`src/rtl/uart_tx_arbiter_if.sv`:
```
// Requester/transmitter bundle for uart_tx_arbiter.
// The arbiter connects through the slave modport and the requester/transmitter side through master.
interface uart_tx_arbiter_if #(
    parameter int N    = 8,
    parameter int NREQ = 4,
    parameter int W    = 2
);
    logic [NREQ-1:0]   req;
    logic [NREQ*N-1:0] req_data;
    logic [NREQ-1:0]   ack;
    logic              tx_start;
    logic [N-1:0]      tx_data;
    logic              tx_ready;
    logic              busy;
    logic [W-1:0]      grant_id;

    modport slave (
        input  req, req_data, tx_ready,
        output ack, tx_start, tx_data, busy, grant_id
    );

    modport master (
        output req, req_data, tx_ready,
        input  ack, tx_start, tx_data, busy, grant_id
    );
endinterface

```
`src/rtl/uart_tx_arbiter.sv`:
```
// Serialises NREQ word requesters onto one UART transmitter, one frame at a time.
// Define UART_TX_ARBITER_RR_EN for round-robin arbitration; the default build uses fixed priority (lowest index wins).
module uart_tx_arbiter #(
    parameter int N    = 8,
    parameter int NREQ = 4,
    parameter int W    = 2
) (
    input  logic             clk,
    input  logic             nrst,
    uart_tx_arbiter_if.slave bus
);
    typedef enum logic [2:0] {
        IDLE      = 3'd0,
        LOAD      = 3'd1,
        START     = 3'd2,
        WAIT_BUSY = 3'd3,
        WAIT_DONE = 3'd4
    } state_t;

    state_t       state;
    state_t       state_nxt;
    logic [1:0]   wait_cnt;
    logic [W-1:0] grant_id;
    logic [N-1:0] tx_data;
    logic [W-1:0] win;
    logic [N-1:0] win_word;
    logic [W-1:0] search_base;

`ifdef UART_TX_ARBITER_RR_EN
    logic [W-1:0] rr_ptr;
    assign search_base = rr_ptr;
`else
    assign search_base = '0;
`endif

    function automatic logic [W-1:0] wrap_idx(input logic [W-1:0] base, input int k);
        int sum;
        sum = int'(base) + k;
        if (sum >= NREQ) sum = sum - NREQ;
        return W'(sum);
    endfunction

    // Scan downwards so the requester closest to search_base is the last to assign and wins.
    always_comb begin
        win = search_base;
        for (int k = NREQ - 1; k >= 0; k--) begin
            if (bus.req[wrap_idx(search_base, k)]) win = wrap_idx(search_base, k);
        end
    end

    assign win_word = bus.req_data[int'(win) * N +: N];

    always_comb begin
        // NOTE: every signal driven here gets a default first, so no branch can infer a latch.
        state_nxt    = state;
        bus.ack      = '0;
        bus.tx_start = 1'b0;
        unique case (state)
            IDLE: begin
                if ((|bus.req) && bus.tx_ready) state_nxt = LOAD;
            end
            LOAD: begin
                bus.ack[grant_id] = 1'b1;
                state_nxt         = START;
            end
            START: begin
                bus.tx_start = 1'b1;
                state_nxt    = WAIT_BUSY;
            end
            WAIT_BUSY: begin
                if (!bus.tx_ready)          state_nxt = WAIT_DONE;
                else if (wait_cnt == 2'd3)  state_nxt = IDLE;
            end
            WAIT_DONE: begin
                if (bus.tx_ready) state_nxt = IDLE;
            end
            default: state_nxt = IDLE;
        endcase
    end

    assign bus.busy     = (state != IDLE);
    assign bus.grant_id = grant_id;
    assign bus.tx_data  = tx_data;

    // NOTE: state is updated with non-blocking assignments so every flop samples pre-edge values.
    always_ff @(posedge clk or negedge nrst) begin
        if (!nrst) state <= IDLE;
        else       state <= state_nxt;
    end

    // Winner is captured on the edge into LOAD, so grant_id, tx_data and ack all agree during LOAD.
    always_ff @(posedge clk or negedge nrst) begin
        if (!nrst) begin
            grant_id <= '0;
            tx_data  <= '0;
        end else if (state == IDLE && state_nxt == LOAD) begin
            grant_id <= win;
            tx_data  <= win_word;
        end
    end

    // Counts tx_ready-high cycles in WAIT_BUSY; the fourth one declares the start lost.
    always_ff @(posedge clk or negedge nrst) begin
        if (!nrst)                   wait_cnt <= '0;
        else if (state == WAIT_BUSY) wait_cnt <= wait_cnt + 2'd1;
        else                         wait_cnt <= '0;
    end

`ifdef UART_TX_ARBITER_RR_EN
    always_ff @(posedge clk or negedge nrst) begin
        if (!nrst) begin
            rr_ptr <= '0;
        end else if (state == LOAD) begin
            rr_ptr <= (grant_id == W'(NREQ - 1)) ? '0 : grant_id + W'(1);
        end
    end
`endif
endmodule

```
`src/flat_wrapper.sv`:
```
// flat-port wrapper written by rule: the top's interface ports become plain ports
module uart_tx_arbiter_flat 
#(
    parameter int N    = 8,
    parameter int NREQ = 4,
    parameter int W    = 2
)
  (clk, nrst, bus_req, bus_req_data, bus_tx_ready, bus_ack, bus_tx_start, bus_tx_data, bus_busy, bus_grant_id);
  uart_tx_arbiter_if #(.N(N), .NREQ(NREQ), .W(W)) bus_i ();
  input  logic clk;
  input  logic nrst;
  input wire logic [$bits(bus_i.req)-1:0] bus_req;
  input wire logic [$bits(bus_i.req_data)-1:0] bus_req_data;
  input wire logic [$bits(bus_i.tx_ready)-1:0] bus_tx_ready;
  output wire logic [$bits(bus_i.ack)-1:0] bus_ack;
  output wire logic [$bits(bus_i.tx_start)-1:0] bus_tx_start;
  output wire logic [$bits(bus_i.tx_data)-1:0] bus_tx_data;
  output wire logic [$bits(bus_i.busy)-1:0] bus_busy;
  output wire logic [$bits(bus_i.grant_id)-1:0] bus_grant_id;
  assign bus_i.req = bus_req;
  assign bus_i.req_data = bus_req_data;
  assign bus_i.tx_ready = bus_tx_ready;
  assign bus_ack = bus_i.ack;
  assign bus_tx_start = bus_i.tx_start;
  assign bus_tx_data = bus_i.tx_data;
  assign bus_busy = bus_i.busy;
  assign bus_grant_id = bus_i.grant_id;
  uart_tx_arbiter #(.N(N), .NREQ(NREQ), .W(W)) u_core (.clk(clk), .nrst(nrst), .bus(bus_i));
endmodule
```
`config.mk`:
```
export PLATFORM = asap7
export DESIGN_NAME = uart_tx_arbiter_flat
export DESIGN_NICKNAME = d
export VERILOG_FILES = /design/src/rtl/uart_tx_arbiter_if.sv /design/src/rtl/uart_tx_arbiter.sv /design/src/flat_wrapper.sv
export SDC_FILE = /design/constraint.sdc
export NUM_CORES = 1
export LEC_CHECK = 0
export BUFFER_PORTS_ARGS = -buffer_cell BUFx2_ASAP7_75t_R
export CAP_MARGIN = 20
export CORE_AREA = 1 1 6.5 6.7
export CORNER = TC
export DETAILED_ROUTE_END_ITERATION = 10
export DIE_AREA = 0 0 7.5 7.7
export HOLD_SLACK_MARGIN = 12.0
export PLACE_DENSITY_LB_ADDON = 0.1
export SYNTH_ARGS = -nofsm -noshare
export SYNTH_HDL_FRONTEND = slang
export SYNTH_SLANG_ARGS = --single-unit
```
`constraint.sdc`:
```
# times in ps, capacitances in fF
create_clock -name clk -period 530 [get_ports clk]
set_input_delay 132.5 -clock clk [delete_from_list [all_inputs] [get_ports clk]]
set_output_delay 132.5 -clock clk [all_outputs]
set_load 1 [all_outputs]
```
# After elaboration in Yosys (flattened, before gate mapping)
# Cells that the tools add are included.
word_totals:
  regBits: 15
  inputBits: 39
  output_inout_bits: 16
classes:
  n_addsub: 1
  magnitude_cmp: 2
  n_eq_ne: 6
  n_shift: 1
  n_mux: 14
  n_reduce_logical: 6
ops:
  columns: ["operator", "n"]
  rows:
  - ["32-bit by 6-bit indexed part select with 8-bit output", 1]
  - ["3-bit case mux with 5 select lines", 1]
  - ["3-bit 2-to-1 mux", 4]
  - ["2-bit 2-to-1 mux", 5]
  - ["3-bit by 1-bit equality test with 1-bit output, second input constant", 2]
  - ["3-bit by 2-bit equality test with 1-bit output, second input constant", 2]
  - ["4-bit 2-to-1 mux", 1]
  - ["4-bit OR reduction", 1]
  - ["3-bit equality test, second input constant", 1]
  - ["1-bit logical AND", 3]
  - ["3-bit zero test", 1]
  - ["2-bit by 3-bit less-than comparator with 1-bit output, second input constant", 1]
  - ["3-bit nonzero test", 1]
  - ["2-bit by 1-bit adder with 2-bit output, second input constant", 1]
  - ["1-bit demux with 2-bit select", 1]
  - ["2-bit equality test, second input constant", 1]
  - ["2-bit by 1-bit greater-or-equal comparator with 1-bit output, second input constant", 1]
  - ["1-bit 2-to-1 mux", 2]

# Longest topological paths before layout
depth:
  ltp_word: 6
  ltp_mapped: 7
  ltp_nobuf: 4

# Worst setup path before layout
# No wires, ideal clock.
synth_timing:
  path_type: "input port to flip-flop"
  from: "in bus_req[1]"
  to: "reg u_core.tx_data[7] (netlist: u_core.bus.tx_data[7])"
  setup_time_ps: 8.5
  arrival_time_ps: 289.4
  t_required_ps: 521.5
  path_slack_ps: 232.1
  path_stages: 7
  path_buffers: 3
  cell_sequence: "BUFx6f > OR2x2 > BUFx6f > BUFx12f > OR4x1 > AND3x1 > AO22x2"
synth_via:
  elab_chain_len: 6
  word_cells_on_any_way: 9
  cone_classes: "1 x eq/ne; 1 x shift; 4 x mux; 3 x reduce/logical"
synth_lines:
  columns: ["item", "line_no", "rtl"]
  rows:
  - ["start, declared", "flat_wrapper.sv:12", "input wire logic [$bits(bus_i.req)-1:0] bus_req;"]
  - ["4-bit OR reduction", "uart_tx_arbiter.sv:60", "if ((|bus.req) && bus.tx_ready) state_nxt = LOAD;"]
  - ["1-bit logical AND", "uart_tx_arbiter.sv:60", null]
  - ["3-bit 2-to-1 mux", "uart_tx_arbiter.sv:60", null]
  - ["3-bit case mux with 5 select lines", "uart_tx_arbiter.sv:58", "unique case (state)"]
  - ["3-bit by 1-bit equality test with 1-bit output", "uart_tx_arbiter.sv:96", "end else if (state == IDLE && state_nxt == LOAD) begin"]
  - ["1-bit logical AND", "uart_tx_arbiter.sv:96", null]
  - ["end signal, assigned", "uart_tx_arbiter.sv:98", "tx_data <= win_word;"]
  - ["end, declared", "uart_tx_arbiter.sv:24", "logic [N-1:0] tx_data;"]
# Several ways; a longest one is shown, not always the timed one.
# A chain may end at the register's enable or synchronous reset.

# Worst setup path in the final report
layout_timing:
  from: "reg u_core.state[0]"
  to: "out bus_ack[1]"
layout_via:
  elab_chain_len: 2
layout_lines:
  columns: ["item", "line_no", "rtl"]
  rows:
  - ["start, declared", "uart_tx_arbiter.sv:20", "state_t state;"]
  - ["start signal, assigned", "uart_tx_arbiter.sv:88", "else state <= state_nxt;"]
  - ["3-bit by 1-bit equality test with 1-bit output", "uart_tx_arbiter.sv:58", null]
  - ["4-bit 2-to-1 mux", "uart_tx_arbiter.sv:58", null]
  - ["end, declared", "flat_wrapper.sv:15", "output wire logic [$bits(bus_i.ack)-1:0] bus_ack;"]
# Every way passes these cells.

==> impl_metrics.toml <==
[critical_path]
critPathMostFrequentCell = "AND3x1"
arrival_ps = 230
cp-end-kind = "primary output"
cp.required_ps = 398
cp_slowest_cell = "DFFASRHQNx1"
cp_cell_sequence = "INVx1 -> AND3x1 -> AND3x1 -> BUFx2"
r2r_slack_ps = 283
reg2reg_depth = 4
critPathMaxStageDelay_ps = 78
regToRegEndpoint = "u_core.bus.tx_data[1]$_DFFE_PN0P_"
critPathBufInv = 2
reg2reg_from = "u_core.state[2]$_DFF_PN0_"
setup.worst_path.class = "reg -> out"
crit_path_max_fanout = 6
cp_top_family = "flip-flops"
start_kind = "register"

[die]
core_area_um2 = 29.5
pin_count = 55
dieWidth_um = 7.50
die-height_um = 7.70
start_util = 0.499
row_count = 20
die_area_um2 = 57.8

[synth]
yosysWarnings = 1
postSynthAreaPerCell_um2 = 0.136
ys_ff_latch = 15
synth.distinct_cells = 23
synthesis.area_um2 = 14.7
syn_inst = 108
synth-seq-area-share = 0.387

[cts]
holdBufCountCts = 0
cts_sinks = 15
path_clk_slew_ps = 27
clock_latency_ps = 42
post-cts-setup-buffers = 0
cts_resized = 0
cts_buffer_depth = 2
cts_max_level = 1
cts_root_buffer = "BUFx2"
cts_tree = "done"
numCtsBuffers = 3

[place]
portBuffers = 54
place_congestion = 0.488
hpwl_um = 294

[global_route]
grt_pass1_wl_um = 581
grt_overflow = 0
grt_pass1_vias = 1292
grt_start_max_net_pins = 18
grtUsageTotal = 0.0807

[final_layout]
drive_gt1_frac = 0.486
antennaDiodeCount = 0
area_growth_syn_to_layout_pct = 36.1
final_core_util = 0.679
layout.nets = 215

[hold_path]
hold_class = "reg -> reg"
hold_path_depth = 1
min_from = "u_core.bus.grant_id[0]$_DFFE_PN0P_"
hold-path-endpoint = "u_core.bus.grant_id[0]$_DFFE_PN0P_"

[sta]
tns_ps = 0
rsz0062_at_grt = "false"
period_share = 0.683
max_freq_mhz = 2760
finalMaxSlewViolations = 0
slew_headroom = 0.773
finalSetupViolations = 0
period_needed_ps = 362
hold_viol_final = 0
clock_skew_ps = 1.87
worst_slew_pin_slew_ps = 72.7

[drt]
dr_wl_m3_um = 174
antenna_left = 0
drt_wl_total_um = 371
wl_per_cell_um = 1.73
routed_via_density = 6.25
first_iter_violations = 28
dr.pass1.iters = 4
vias = 1343
m4_length_um = 38
drc_errors = 0
m2Wirelength_um = 129

[power_and_ir_drop]
power_leakage_nw = 13.3
irDropWorstVdd_mv = 4.76
power_density_mw_per_mm2 = 8510

[run_status]
status = "finished, final reports clean"

[run]
drv_cap = 0
## synth_stat cells (all sizes together)
cell	instances	area [um2]
INV	18	0.787
AND3	17	1.49
DFFASRHQN	15	5.69
OR3	9	0.787
OR4	9	1.02
AO22	8	1.06
OA22	8	1.17
BUF	5	0.700
AND2	4	0.408
OR2	3	0.262
AOI22	2	0.292
NAND2	2	0.175
OA21	2	0.204
OAI21	2	0.233
AND4	1	0.102
OA211	1	0.117
TIEHI	1	0.0437
XOR2	1	0.160
## worst register-to-register path: stages (launching register included)
cell and delay (ps):
DFFASRHQNx1 81, AND4x1 64, AND2x4 37, AND3x1 27, AO22x1 23
## placed cells by master (no fill, tap or decap)
cell type and count:
AO22x1 7, AND3x1 17, OA211x2 1, AND2x2 3
AND2x4 1, OA21x2 2, OA22x2 8, OR4x2 7
AND4x1 1, INVx1 18, AO22x2 1, OR4x1 2
TIEHIx1 15, OR2x2 3, OAI21x1 2, BUFx2 58
AOI22x1 2, XOR2x2 1, DFFASRHQNx1 15, NAND2x1 2
OR3x1 9
## sequential cells by signal, summed over array words and instances, names as in the netlist
register,count
u_core.state,3
u_core.wait_cnt,2
u_core.bus.tx_data,8
u_core.bus.grant_id,2
## worst max path at each step
| stage | from | endpoint | slack [ps] | cells after the start |
|---|---|---|---|---|
| detailed placement | bus_tx_ready | u_core.bus.tx_data[1]$_DFFE_PN0P_ | 215 | 5 |
| floorplan | bus_req[1] | u_core.bus.tx_data[7]$_DFFE_PN0P_ | 232 | 7 |
| CTS | u_core.state[0]$_DFF_PN0_ | bus_ack[1] | 169 | 4 |
| global placement | bus_tx_ready | u_core.bus.tx_data[3]$_DFFE_PN0P_ | 221 | 5 |
| global route | u_core.state[0]$_DFF_PN0_ | bus_ack[1] | 159 | 4 |
| finish | u_core.state[0]$_DFF_PN0_ | bus_ack[1] | 168 | 4 |
## logic make-up after synthesis
logic type | after synthesis | synth area share
AOI/OAI and AO/OA | 23 | 0.209
xor gates and xnor gates | 1 | 0.0109
buffers and inverters | 23 | 0.101
DFF | 15 | 0.387
and+or+nand+nor | 45 | 0.289
other | 1 | 0.00298
## final cells by class
class / instances / area, um2
repair buffers: 54 / 3.94
multi-input cells: 69 / 7.48
inverters: 18 / 0.787
fillers: 169 / 9.45
flip-flops and latches: 15 / 5.69
well taps: 40 / 1.17
tie cells: 15 / 0.656
clock buffers: 4 / 0.292
## routing by layer
| metal | global-route usage | vias up | part of all wire |
|---|---|---|---|
| M6 | 0 | 0 | 0 |
| M5 | 0.0415 | 0 | 0.073 |
| M3 | 0.155 | 115 | 0.47 |
| M7 | 0 | - | 0 |
| M2 | 0.173 | 687 | 0.35 |
| M4 | 0.0283 | 35 | 0.10 |
| M1 | - | 506 | - |
## per-stage QoR
| stage | std cells | area [um2] | power, W | hold WS (ps) | setup WS [ps] |
|---|---|---|---|---|---|
| after CTS | 215 | 20.0 | 0.000170 | 66.3 | 169 |
| after detailed placement | 211 | 19.7 | 0.000153 | 67.3 | 215 |
| after floorplan | 122 | 15.3 | 0.000125 | 63.1 | 232 |
| final | 215 | 20.0 | 0.000170 | 67.0 | 168 |
| after global placement | 211 | 19.7 | 0.000151 | 67.1 | 221 |
| after global routing | 215 | 20.0 | 0.000177 | 69.2 | 159 |
## power by group
group,internal [W],total (W),switching (W)
combinational,0.0000471,0.0000856,0.0000384
sequential,0.0000546,0.0000661,0.0000115
clock,0.00000769,0.0000185,0.0000108
total,0.000109,0.000170,0.0000607
No activity file was read; power rests on OpenSTA's default activity.
